===== src/rtl/serial_word_tx.sv =====
// serial_word_tx
//   Parallel-to-serial transmitter for the MSB-first serial bit-stream
//   interface. A word and its bit length are taken over a valid/ready
//   handshake. The word is then sent one bit per transfer, MSB first. Each
//   bit carries the running remainder of the bits sent so far modulo
//   DIVISOR, together with a divisible flag.
//
//   Ports
//     clk, resetn          clock (rising edge); synchronous active-low reset
//     in_valid/in_ready    word handshake
//     in_data, in_len      word, number of bits to send (0 = drop, >WIDTH clamps)
//     out_valid/out_ready  bit handshake
//     out_bit              current serial bit
//     out_first/out_last   bit is MSB / LSB of its word
//     out_rem, out_div     running remainder including out_bit; out_rem == 0
//
//   state | meaning
//   IDLE  | no word loaded, ready for a new word
//   SHIFT | presenting the bits of a loaded word
module serial_word_tx #(
   parameter int WIDTH   = 16,
   parameter int DIVISOR = 3,
   parameter int LEN_W   = $clog2(WIDTH + 1),
   parameter int REM_W   = (DIVISOR <= 2) ? 1 : $clog2(DIVISOR)
) (
   input  logic             clk,
   input  logic             resetn,
   input  logic             in_valid,
   output logic             in_ready,
   input  logic [WIDTH-1:0] in_data,
   input  logic [LEN_W-1:0] in_len,
   output logic             out_valid,
   input  logic             out_ready,
   output logic             out_bit,
   output logic             out_first,
   output logic             out_last,
   output logic [REM_W-1:0] out_rem,
   output logic             out_div
);

   typedef enum logic {IDLE = 1'b0, SHIFT = 1'b1} state_t;

   localparam logic [LEN_W-1:0] WIDTH_L = LEN_W'(WIDTH);
   localparam logic [REM_W:0]   DIV_L   = (REM_W + 1)'(DIVISOR);

   state_t           state_q, state_d;
   logic [WIDTH-1:0] shift_q, shift_d;
   logic [LEN_W-1:0] cnt_q, cnt_d;
   logic             bit_q, bit_d;
   logic             first_q, first_d;
   logic             last_q, last_d;
   logic [REM_W-1:0] rem_q, rem_d;
   logic             div_q, div_d;

   logic [LEN_W-1:0] eff_len;
   logic [WIDTH-1:0] aligned;
   logic             xfer;
   logic             accept;

   // {prefix, b} is 2*prefix + b. It is below 2*DIVISOR, so a single
   // conditional subtract gives the exact remainder.
   function automatic logic [REM_W-1:0] rem_step(input logic [REM_W-1:0] prefix,
                                                 input logic b);
      logic [REM_W:0] acc;
      acc = {prefix, b};
      if (acc >= DIV_L) acc = acc - DIV_L;
      return acc[REM_W-1:0];
   endfunction

   assign in_ready  = resetn && ((state_q == IDLE) || (last_q && out_ready));
   assign out_valid = (state_q == SHIFT);
   assign out_bit   = bit_q;
   assign out_first = first_q;
   assign out_last  = last_q;
   assign out_rem   = rem_q;
   assign out_div   = div_q;

   always_comb begin
      eff_len = (in_len > WIDTH_L) ? WIDTH_L : in_len;
      // Left-justify the word so the next bit to send is always the top bit.
      aligned = in_data << (WIDTH_L - eff_len);
      xfer    = (state_q == SHIFT) && out_ready;
      accept  = in_valid && in_ready;

      state_d = state_q;
      shift_d = shift_q;
      cnt_d   = cnt_q;
      bit_d   = bit_q;
      first_d = first_q;
      last_d  = last_q;
      rem_d   = rem_q;
      div_d   = div_q;

      if (xfer) begin
         if (last_q) begin
            state_d = IDLE;
            cnt_d   = '0;
            bit_d   = 1'b0;
            first_d = 1'b0;
            last_d  = 1'b0;
            rem_d   = '0;
            div_d   = 1'b0;
         end else begin
            bit_d   = shift_q[WIDTH-1];
            shift_d = shift_q << 1;
            cnt_d   = cnt_q - 1'b1;
            first_d = 1'b0;
            last_d  = (cnt_d == LEN_W'(1));
            rem_d   = rem_step(rem_q, shift_q[WIDTH-1]);
            div_d   = (rem_d == '0);
         end
      end

      // A new word overrides the end-of-word return to IDLE, so a word
      // accepted on the last-bit transfer follows with no bubble.
      if (accept && (eff_len != '0)) begin
         state_d = SHIFT;
         bit_d   = aligned[WIDTH-1];
         shift_d = aligned << 1;
         cnt_d   = eff_len;
         first_d = 1'b1;
         last_d  = (eff_len == LEN_W'(1));
         rem_d   = rem_step('0, aligned[WIDTH-1]);
         div_d   = (rem_d == '0);
      end
   end

   always_ff @(posedge clk) begin
      if (!resetn) begin
         state_q <= IDLE;
         shift_q <= '0;
         cnt_q   <= '0;
         bit_q   <= 1'b0;
         first_q <= 1'b0;
         last_q  <= 1'b0;
         rem_q   <= '0;
         div_q   <= 1'b0;
      end else begin
         state_q <= state_d;
         shift_q <= shift_d;
         cnt_q   <= cnt_d;
         bit_q   <= bit_d;
         first_q <= first_d;
         last_q  <= last_d;
         rem_q   <= rem_d;
         div_q   <= div_d;
      end
   end

endmodule


===== config.mk =====
export PLATFORM = asap7
export DESIGN_NAME = serial_word_tx
export DESIGN_NICKNAME = d
export VERILOG_FILES = /design/src/rtl/serial_word_tx.sv
export SDC_FILE = /design/constraint.sdc
export NUM_CORES = 1
export LEC_CHECK = 0
export BUFFER_PORTS_ARGS = -buffer_cell BUFx3_ASAP7_75t_R
export CAP_MARGIN = 20
export CORE_ASPECT_RATIO = 0.7
export CORE_MARGIN = 1
export CORE_UTILIZATION = 60
export CORNER = TC
export DETAILED_ROUTE_END_ITERATION = 12
export PLACE_DENSITY_LB_ADDON = 0.12
export SYNTH_ARGS = -nofsm -noshare
export SYNTH_HDL_FRONTEND = slang
export SYNTH_SLANG_ARGS = --single-unit

===== constraint.sdc =====
# times in ps, capacitances in fF
create_clock -name clk -period 810 [get_ports clk]
set_input_delay 162 -clock clk [delete_from_list [all_inputs] [get_ports clk]]
set_output_delay 162 -clock clk [all_outputs]
set_load 1 [all_outputs]

# After elaboration in Yosys (flattened, before gate mapping)
# Cells that the tools add are included.
[classes]
n_addsub = 3
bitwise_logic = 3
magnitude_cmp = 2
shift = 1
mux = 27
reduce_logical = 13
eq_ne = 3
[ops]
columns = ["cell", "count"]
rows = [
  ["$mux W16", 3],
  ["$mux W5", 4],
  ["$mux W1", 16],
  ["$shl A16 B5 Y16", 1],
  ["$eq A5 B1 Y1 const B", 2],
  ["$mux W2", 4],
  ["$gt A5 B5 Y1 const B", 1],
  ["$logic_and A1 B1 Y1", 5],
  ["$reduce_bool A5 Y1", 1],
  ["$sub A5 B1 Y5 const B", 1],
  ["$sub A5 B5 Y5 const A", 1],
  ["$reduce_and A2 Y1", 2],
  ["$reduce_bool A2 Y1", 2],
  ["$ge A3 B2 Y1 const B", 1],
  ["$not A1 Y1", 3],
  ["$logic_not A2 Y1", 1],
  ["$ne A2 B1 Y1 const B", 1],
  ["$reduce_or A2 Y1", 1],
  ["$sub A2 B2 Y2 const B", 1],
  ["$logic_or A1 B1 Y1", 1],
]
[word_totals]
register_bits = 27
in_bits = 25
elab_cells = 61

# Logic depth before layout (Yosys ltp)
# Gate-level depths: netlist of the first run.
[logic_depth]
word_depth = 8
depth_mapped = 8
depth_no_buf = 6

# Least setup slack after synthesis of the first run
# No wires, ideal clock.
[synth_timing]
kind = "input-to-reg"
from = "input port in_len[4]"
to = "register bit_q, in the netlist out_bit"
arrival_ps = 367.7
path_slack_ps = 422.3
setup_ps = 20.0
stages = 8
cell_sequence = "BUFx6f > INVx1 > BUFx2 > AND3x1 > OR3x1 > AND3x1 > OA21x2 > OA31x2"
[synth_via]
elab_chain_cells = 5
word_cells_on_any_way = 8
classes_between = "add/sub (1); order compare (1); shift (1); mux (2); reduce/logical (3)"
[synth_rtl]
columns = ["item", "line", "rtl"]
rows = [
  ["start: declaration", "31", "input logic [LEN_W-1:0] in_len,"],
  ["$gt A5 B5 Y1", "79", "eff_len = (in_len > WIDTH_L) ? WIDTH_L : in_len;"],
  ["$mux W5 *", "79", ""],
  ["$sub A5 B5 Y5 or $reduce_bool A5 Y1 (tied branches)", "81, 116", ""],
  ["$shl A16 B5 Y16 or $logic_and A1 B1 Y1 (tied branches)", "81, 116", ""],
  ["$mux W1 or $reduce_bool A2 Y1 (tied branches)", "n/a", ""],
  ["end signal: assignment", "142", "bit_q <= bit_d;"],
  ["end: declaration", "49", "logic bit_q, bit_d;"],
]
# Every way passes the cells marked *; elsewhere a longest branch is shown, timed or not.
# A chain may end at the register's enable or synchronous reset.

# Worst setup path in the final report of the first run
[layout_timing]
from = "input port in_len[4]"
to = "register shift_q[2]"
[layout_via]
elab_chain_cells = 6
word_cells_on_any_way = 10
classes_between = "add/sub (1); order compare (1); eq/ne (1); shift (1); mux (2); reduce/logical (4)"
[layout_rtl]
columns = ["item", "line", "rtl"]
rows = [
  ["$gt A5 B5 Y1", "79", ""],
  ["$mux W5 *", "79", ""],
  ["branches (longest 4 deep; another with $sub A5 B5 Y5)", "n/a", ""],
  ["end signal: assignment", "140", "shift_q <= shift_d;"],
  ["end: declaration", "47", "logic [WIDTH-1:0] shift_q, shift_d;"],
]
# Every way passes the cells marked *.

==> results.py, run 1 <==
metrics = {
    "floorplanning": {
        "fp.dieW_um": 11.2,
        "fp.dieH_um": 8.43,
        "die_area_um2": 94.4,
        "core_area_um2": 56.7,
        "initial_utilization_pct": 62.6,
        "ios": 33,
        "rows": 23,
    },
    "yosys": {
        "synth_compound_area_share_pct": 38.7,
        "yosysWarnings": 1,
        "synth_top_flop_cell": "DFFHQNx1",
        "yosys.area_share.simple_pct": 28.2,
        "synthCells": 298,
        "synthAdderAreaFrac_pct": 0,
        "yosysSeqAreaShare_pct": 22.2,
        "async_flop_share_pct": 0,
        "syn_avg_cell_area_um2": 0.119,
        "ys_ff_latch": 27,
        "ys_types": 38,
        "synth_area_um2": 35.5,
        "synth_comb_area_leader": "compound AO/OA/AOI/OAI gates",
        "syn-num-nets": 323,
        "synth_xor_area_share_pct": 0.986,
    },
    "sta": {
        "rsz0062_at_grt": "no",
        "setup_viol": 0,
        "hold_viol": 0,
        "relSlewSlack_pct": 46.0,
        "tns_ps": 0,
        "fmax_mhz": 2380,
        "period_needed_ps": 421,
        "tightestPinTransition_ps": 173,
        "report.final.slew_viol_count": 0,
        "fin_worst_skew_ps": 6.04,
        "period_share_pct": 51.9,
    },
    "route": {
        "routed-wl-m3_um": 330,
        "wl_m4_um": 87,
        "top_layer_used": "M5",
        "dr.pass1.iters": 4,
        "via_count": 2949,
        "drc_errors": 0,
        "drt-wirelength-per-cell_um": 2.08,
        "detail-route-antenna-nets": 0,
        "drt_wl_total_um": 740,
        "routed_via_density": 8.28,
        "drtIter0Drc": 136,
        "wl_m2_um": 304,
    },
    "critical_path": {
        "crit_required_ps": 853,
        "start_kind": "primary input",
        "critical_path.max_stage_delay_ps": 79,
        "endpoint_kind": "flop",
        "r2r_slack_ps": 458,
        "slowest_stage": "NAND3x1",
        "crit_chain": "BUFx3 > OR5x1 > AND2x4 > NAND3x1 > AND2x4 > AO221x1 > OA211x2",
        "path_max_fanout": 26,
        "path_class": "primary input to flop",
        "cp_common_cell": "AND2x4",
        "worstPathArrival_ps": 463,
    },
    "cells_and_area": {
        "drive_gt1_share_pct": 38.7,
        "fin_area_um2": 37.9,
        "syn_to_final_growth_pct": 6.78,
        "layout_common_cells": "37 x OA21x2, 32 x BUFx3, 27 x AND3x1, 27 x DFFHQNx1, 23 x INVx1",
        "fin_nets": 336,
        "insertedDiodeCount": 0,
        "layout_commonest_cell": "OA21x2",
    },
    "clock_network": {
        "clock-sinks": 27,
        "clkLatencyLatePin_ps": 55,
        "cts_resized": 0,
        "clock_path_buffers": 2,
        "ctsHoldBuffers": 0,
        "tritoncts": "built",
        "cts_inserted_buffers": 3,
        "root_buffer": "BUFx2",
        "htreeDepth": 1,
        "clkSlewWorstSetupHoldPaths_ps": 50,
        "cts_setup_buffers": 0,
    },
    "power_and_ir_drop": {
        "power_switching_uw": 38.9,
        "p_comb_share_pct": 37.5,
        "irDropWorstVdd_mv": 1.49,
        "pwr-share-seq_pct": 38.8,
        "switching_share_pct": 31.7,
        "power.internal_uw": 83.7,
        "p_clk_share_pct": 23.7,
        "powerDensity_mw_per_mm2": 3240,
        "p_leak_uw": 0.0317,
    },
    "outcome": {
        "status": "finished clean",
    },
    "run": {
        "cap_violations": 0,
    },
    "placement": {
        "place_congestion": 0.546,
        "portBuffers": 32,
        "place_hpwl_um": 567,
        "place_area_um2": 37.2,
    },
    "grt": {
        "grt_pass1_vias": 2523,
        "grt_overflow_total": 0,
        "grt.total_usage_pct": 9.65,
        "grt_max_degree": 27,
        "grt_pass1_wl_mm": 1.17,
    },
    "hold_path": {
        "hold_path.class": "flop to flop",
    },
}
-- layout make-up --
class / instances / area [um2]
fill: 296 / 18.8
sequential: 27 / 7.87
timing repair buffer: 32 / 2.80
tap: 46 / 1.34
multi-input combinational: 222 / 24.1
inverter: 25 / 1.12
clock buffer: 4 / 0.656
-- cell usage after synthesis (2+ instances only) --
library cell / number / area, um2
OA211x2: 17 / 1.98
OA31x2: 3 / 0.656
AO221x1: 9 / 1.31
NAND2x1: 5 / 0.437
OR4x1: 3 / 0.306
BUFx3: 8 / 0.700
AND2x4: 4 / 0.583
NOR3x1: 4 / 0.642
BUFx12f: 2 / 0.525
BUFx6f: 2 / 0.292
INVx2: 2 / 0.117
AND2x2: 7 / 0.612
OAI21x1: 7 / 0.816
INVx1: 23 / 1.01
BUFx2: 12 / 0.875
AOI221x1: 4 / 0.816
XNOR2x1: 2 / 0.350
OA21x2: 37 / 3.78
OR3x1: 22 / 1.92
OR2x2: 9 / 0.787
AO21x1: 22 / 1.92
AND4x1: 5 / 0.510
AOI21x1: 2 / 0.233
NOR2x1: 9 / 0.787
NAND3x1: 3 / 0.481
AND3x1: 27 / 2.36
DFFHQNx1: 27 / 7.87
AO32x1: 11 / 1.28
-- final timing paths --
check              from          to  cells past startpoint
min          shift_q[8]  shift_q[8]                      1
max           in_len[4]  shift_q[2]                      7
max reg2reg    out_last  shift_q[2]                      6
min reg2reg  shift_q[8]  shift_q[8]                      1
-- flip-flops by register name, summed over array words and instances, names as in the netlist --
| register | cells |
|---|---|
| out_rem | 2 |
| out_valid | 1 |
| out_div | 1 |
| shift_q | 15 |
| out_last | 1 |
| out_bit | 1 |
| out_first | 1 |
| cnt_q | 5 |
-- layer usage --
layer | global-route usage (%) | vias up
M5 | 1.63 | 0
M4 | 2.63 | 25
M6 | 0 | 0
M3 | 17.3 | 225
M2 | 25.3 | 1564
M7 | 0 | -
M1 | - | 1135
-- kinds of logic (layout without fill, tap and decap cells) --
logic type | after synthesis | count (layout)
simple gates | 103 | 103
xor+xnor | 2 | 2
buf+inv | 49 | 61
compound gates | 117 | 117
flops | 27 | 27
-- per-stage QoR --
stage	setup slack (ps)	std cells	hold slack, ps	utilization [%]	total power [uW]
after global routing	382	356	65.5	66.8	126
after global placement	332	352	62.2	65.7	94.8
final	389	356	65.2	66.8	123
after detailed placement	330	352	64.9	65.7	95.0
after floorplan	422	298	58.7	-	89.1
after CTS	392	356	64.2	66.8	122
-- worst max-delay path, delay by kind of cell --
kind                   cells  cell delay, ps
AO/OA/AOI/OAI              2              52
buffers and inverters      1              34
AND/OR/NAND/NOR            4             207
-- power groups by stage --
stage / Sequential [uW] / Combinational (uW) / Clock (uW)
3_3_place_gp: 49.3 / 45.5 / 0
5_1_grt: 47.8 / 47.9 / 30.0
2_1_floorplan: 48.3 / 40.8 / 0
3_5_place_dp: 49.3 / 45.7 / 0
4_1_cts: 47.5 / 45.7 / 28.9
6_report: 47.6 / 46.0 / 29.0
No activity file was read; power rests on OpenSTA's default activity.
==> run 2: changes to the inputs <==
Settings changed: ABC_AREA set to 1.
Clock period 810 ps to 435 ps, I/O delays scaled along.
==> run 2 against run 1 <==
  * Via count fell by 5.9%
  * Wire length down 0.68%
  * First-iteration DRC count is 82% lower
  * Cell count up 12%
  * Sequential share of layout area shrank 1.5 points
  * Clock-buffer cell count did not move
  * Register-to-register slack got worse by 360 ps
  * Synthesized cell count increased by 9.4%
  * Die area grew 4.4%
  * Clock power rose by 7.6%
  * Utilization rose by 0.24 points
  * Area after synthesis rose by 5.6%
  * Largest power group is now combinational cells
  * Highest routed layer unchanged
==> results.py, run 2 <==
metrics = {
    "route": {
        "drt_wl_total_um": 735,
        "dr.pass1.iters": 3,
        "drc_errors": 0,
        "drt-wirelength-per-cell_um": 1.84,
        "routed_via_density": 6.94,
        "via_count": 2776,
        "detail-route-antenna-nets": 0,
        "drtIter0Drc": 25,
    },
    "sta": {
        "fmax_mhz": 2910,
        "setup_viol": 0,
        "rsz0062_at_grt": "no",
        "period_needed_ps": 344,
        "tightestPinTransition_ps": 177,
        "relSlewSlack_pct": 44.5,
        "tns_ps": 0,
        "fin_worst_skew_ps": 4.90,
        "period_share_pct": 79.0,
        "hold_viol": 0,
        "report.final.slew_viol_count": 0,
    },
    "yosys": {
        "yosysMostFrequentCell": "NAND2x1",
        "yosysSeqAreaShare_pct": 21.0,
        "synth_commonest_cells": "53 x NAND2x1, 38 x AOI21x1, 32 x OAI21x1",
        "yosys.area.top_type": "DFFHQNx1",
        "synth_top_area_share_pct": 21.0,
        "yosysWarnings": 1,
        "syn-num-nets": 351,
        "synthCells": 326,
        "async_flop_share_pct": 0,
        "ys_types": 36,
        "synthTopCellsByArea": "DFFHQNx1 21%, NAND2x1 12%, AOI21x1 12%",
        "synth_area_um2": 37.5,
        "synth_top_flop_cell": "DFFHQNx1",
        "ys_ff_latch": 27,
        "syn_avg_cell_area_um2": 0.115,
    },
    "clock_network": {
        "cts_inserted_buffers": 3,
        "clkLatencyLatePin_ps": 51,
        "clock_path_buffers": 2,
        "cts_resized": 0,
        "root_buffer": "BUFx2",
        "tritoncts": "built",
        "ctsHoldBuffers": 0,
        "cts_setup_buffers": 0,
        "clkSlewWorstSetupHoldPaths_ps": 45,
        "htreeDepth": 1,
        "clock-sinks": 27,
    },
    "floorplanning": {
        "die_area_um2": 98.6,
        "ios": 33,
        "fp.dieH_um": 8.61,
        "core_area_um2": 60.9,
        "rows": 24,
        "fp.dieW_um": 11.4,
        "initial_utilization_pct": 61.5,
    },
    "cells_and_area": {
        "insertedDiodeCount": 0,
        "layout_commonest_cell": "NAND2x1",
        "instances_no_fill": 400,
        "syn_to_final_growth_pct": 8.99,
        "layout_common_cells": "53 x NAND2x1, 38 x AOI21x1, 36 x BUFx3",
        "drive_gt1_share_pct": 24.1,
        "largest_register_ffs": 15,
        "top_register": "shift_q",
        "fin_nets": 378,
    },
    "critical_path": {
        "crit_required_ps": 476,
        "startpoint": "in_len[4]",
        "r2r_start": "out_last",
        "path_max_fanout": 15,
        "path_class": "primary input to flop",
        "endpoint_kind": "flop",
        "worstPathArrival_ps": 385,
        "start_kind": "primary input",
    },
    "power_and_ir_drop": {
        "p_leak_uw": 0.0319,
        "irDropWorstVdd_mv": 1.94,
        "powerDensity_mw_per_mm2": 5380,
    },
    "hold_path": {
        "hold_path.class": "primary input to flop",
        "hp-start": "in_valid",
    },
    "placement": {
        "place_congestion": 0.547,
        "place_hpwl_um": 601,
        "portBuffers": 32,
        "dp.cells": 396,
    },
    "grt": {
        "grt_pass1_vias": 2519,
        "grt_max_degree": 19,
        "grt.total_usage_pct": 9.13,
        "grt_overflow_total": 0,
        "grt_pass1_wl_mm": 1.19,
    },
    "run": {
        "cap_violations": 0,
    },
    "outcome": {
        "status": "finished clean",
    },
}
## run 2: path summary, 6_finish.rpt
kind / endpoint / slack, ps / cells past startpoint
max reg2reg: shift_q[13] / 97 / 9
max: out_rem[0] / 91 / 9
min: out_valid / 49 / 3
min reg2reg: shift_q[11] / 63 / 2
## run 2: area by class of cell
class / count / area [um2]
Clock buffer: 4 / 0.292
Fill cell: 341 / 20.0
Inverter: 36 / 1.82
Multi-Input combinational cell: 249 / 26.3
Sequential cell: 27 / 7.87
Tap cell: 48 / 1.40
Timing Repair Buffer: 36 / 3.15
## run 2: cells by family after synthesis
| group | count (synthesis) | synth area share, % |
|---|---|---|
| buffers and inverters | 50 | 8.79 |
| and+or+nand+nor | 125 | 32.4 |
| AOI/OAI and AO/OA | 120 | 36.1 |
| xor gates and xnor gates | 4 | 1.71 |
| DFF | 27 | 21.0 |
## run 2: per-layer routing
| layer | up-vias | track usage (%) | wire length (um) |
|---|---|---|---|
| M1 | 1139 | - | - |
| M2 | 1479 | 24.3 | 327 |
| M3 | 136 | 15.8 | 317 |
| M4 | 22 | 2.81 | 73 |
| M5 | 0 | 1.43 | 16 |
| M6 | 0 | 0 | 0 |
| M7 | - | 0 | 0 |
## run 2: power by group
part           internal, uW  switching (uW)  total, uW
clock                  9.44            21.8       31.2
sequential             83.1            5.43       88.5
combinational          39.9            60.0       99.9
total                   132            87.2        220
## run 2: stage by stage
| step | setup WS [ps] | power [uW] | util [%] | hold WS [ps] | area (um2) |
|---|---|---|---|---|---|
| finish | 91.3 | 220 | 67.1 | 49.0 | 40.8 |
| global route | 79.7 | 226 | 67.1 | 47.8 | 40.8 |
| CTS | 94.0 | 220 | 67.1 | 48.7 | 40.8 |
| detailed placement | 35.5 | 191 | 66.6 | 63.4 | 40.5 |
| global placement | 42.4 | 191 | 66.6 | 63.6 | 40.5 |
| floorplan | 115 | 176 | - | 58.9 | 37.5 |
## run 2: worst max-delay path, stage by stage
cell and delay, ps:
BUFx3 30, INVx4 25, OAI21x1 33, XOR2x2 62
INVx2 47, AOI21x1 33, OAI21x1 14, NAND2x1 22
AND2x2 24
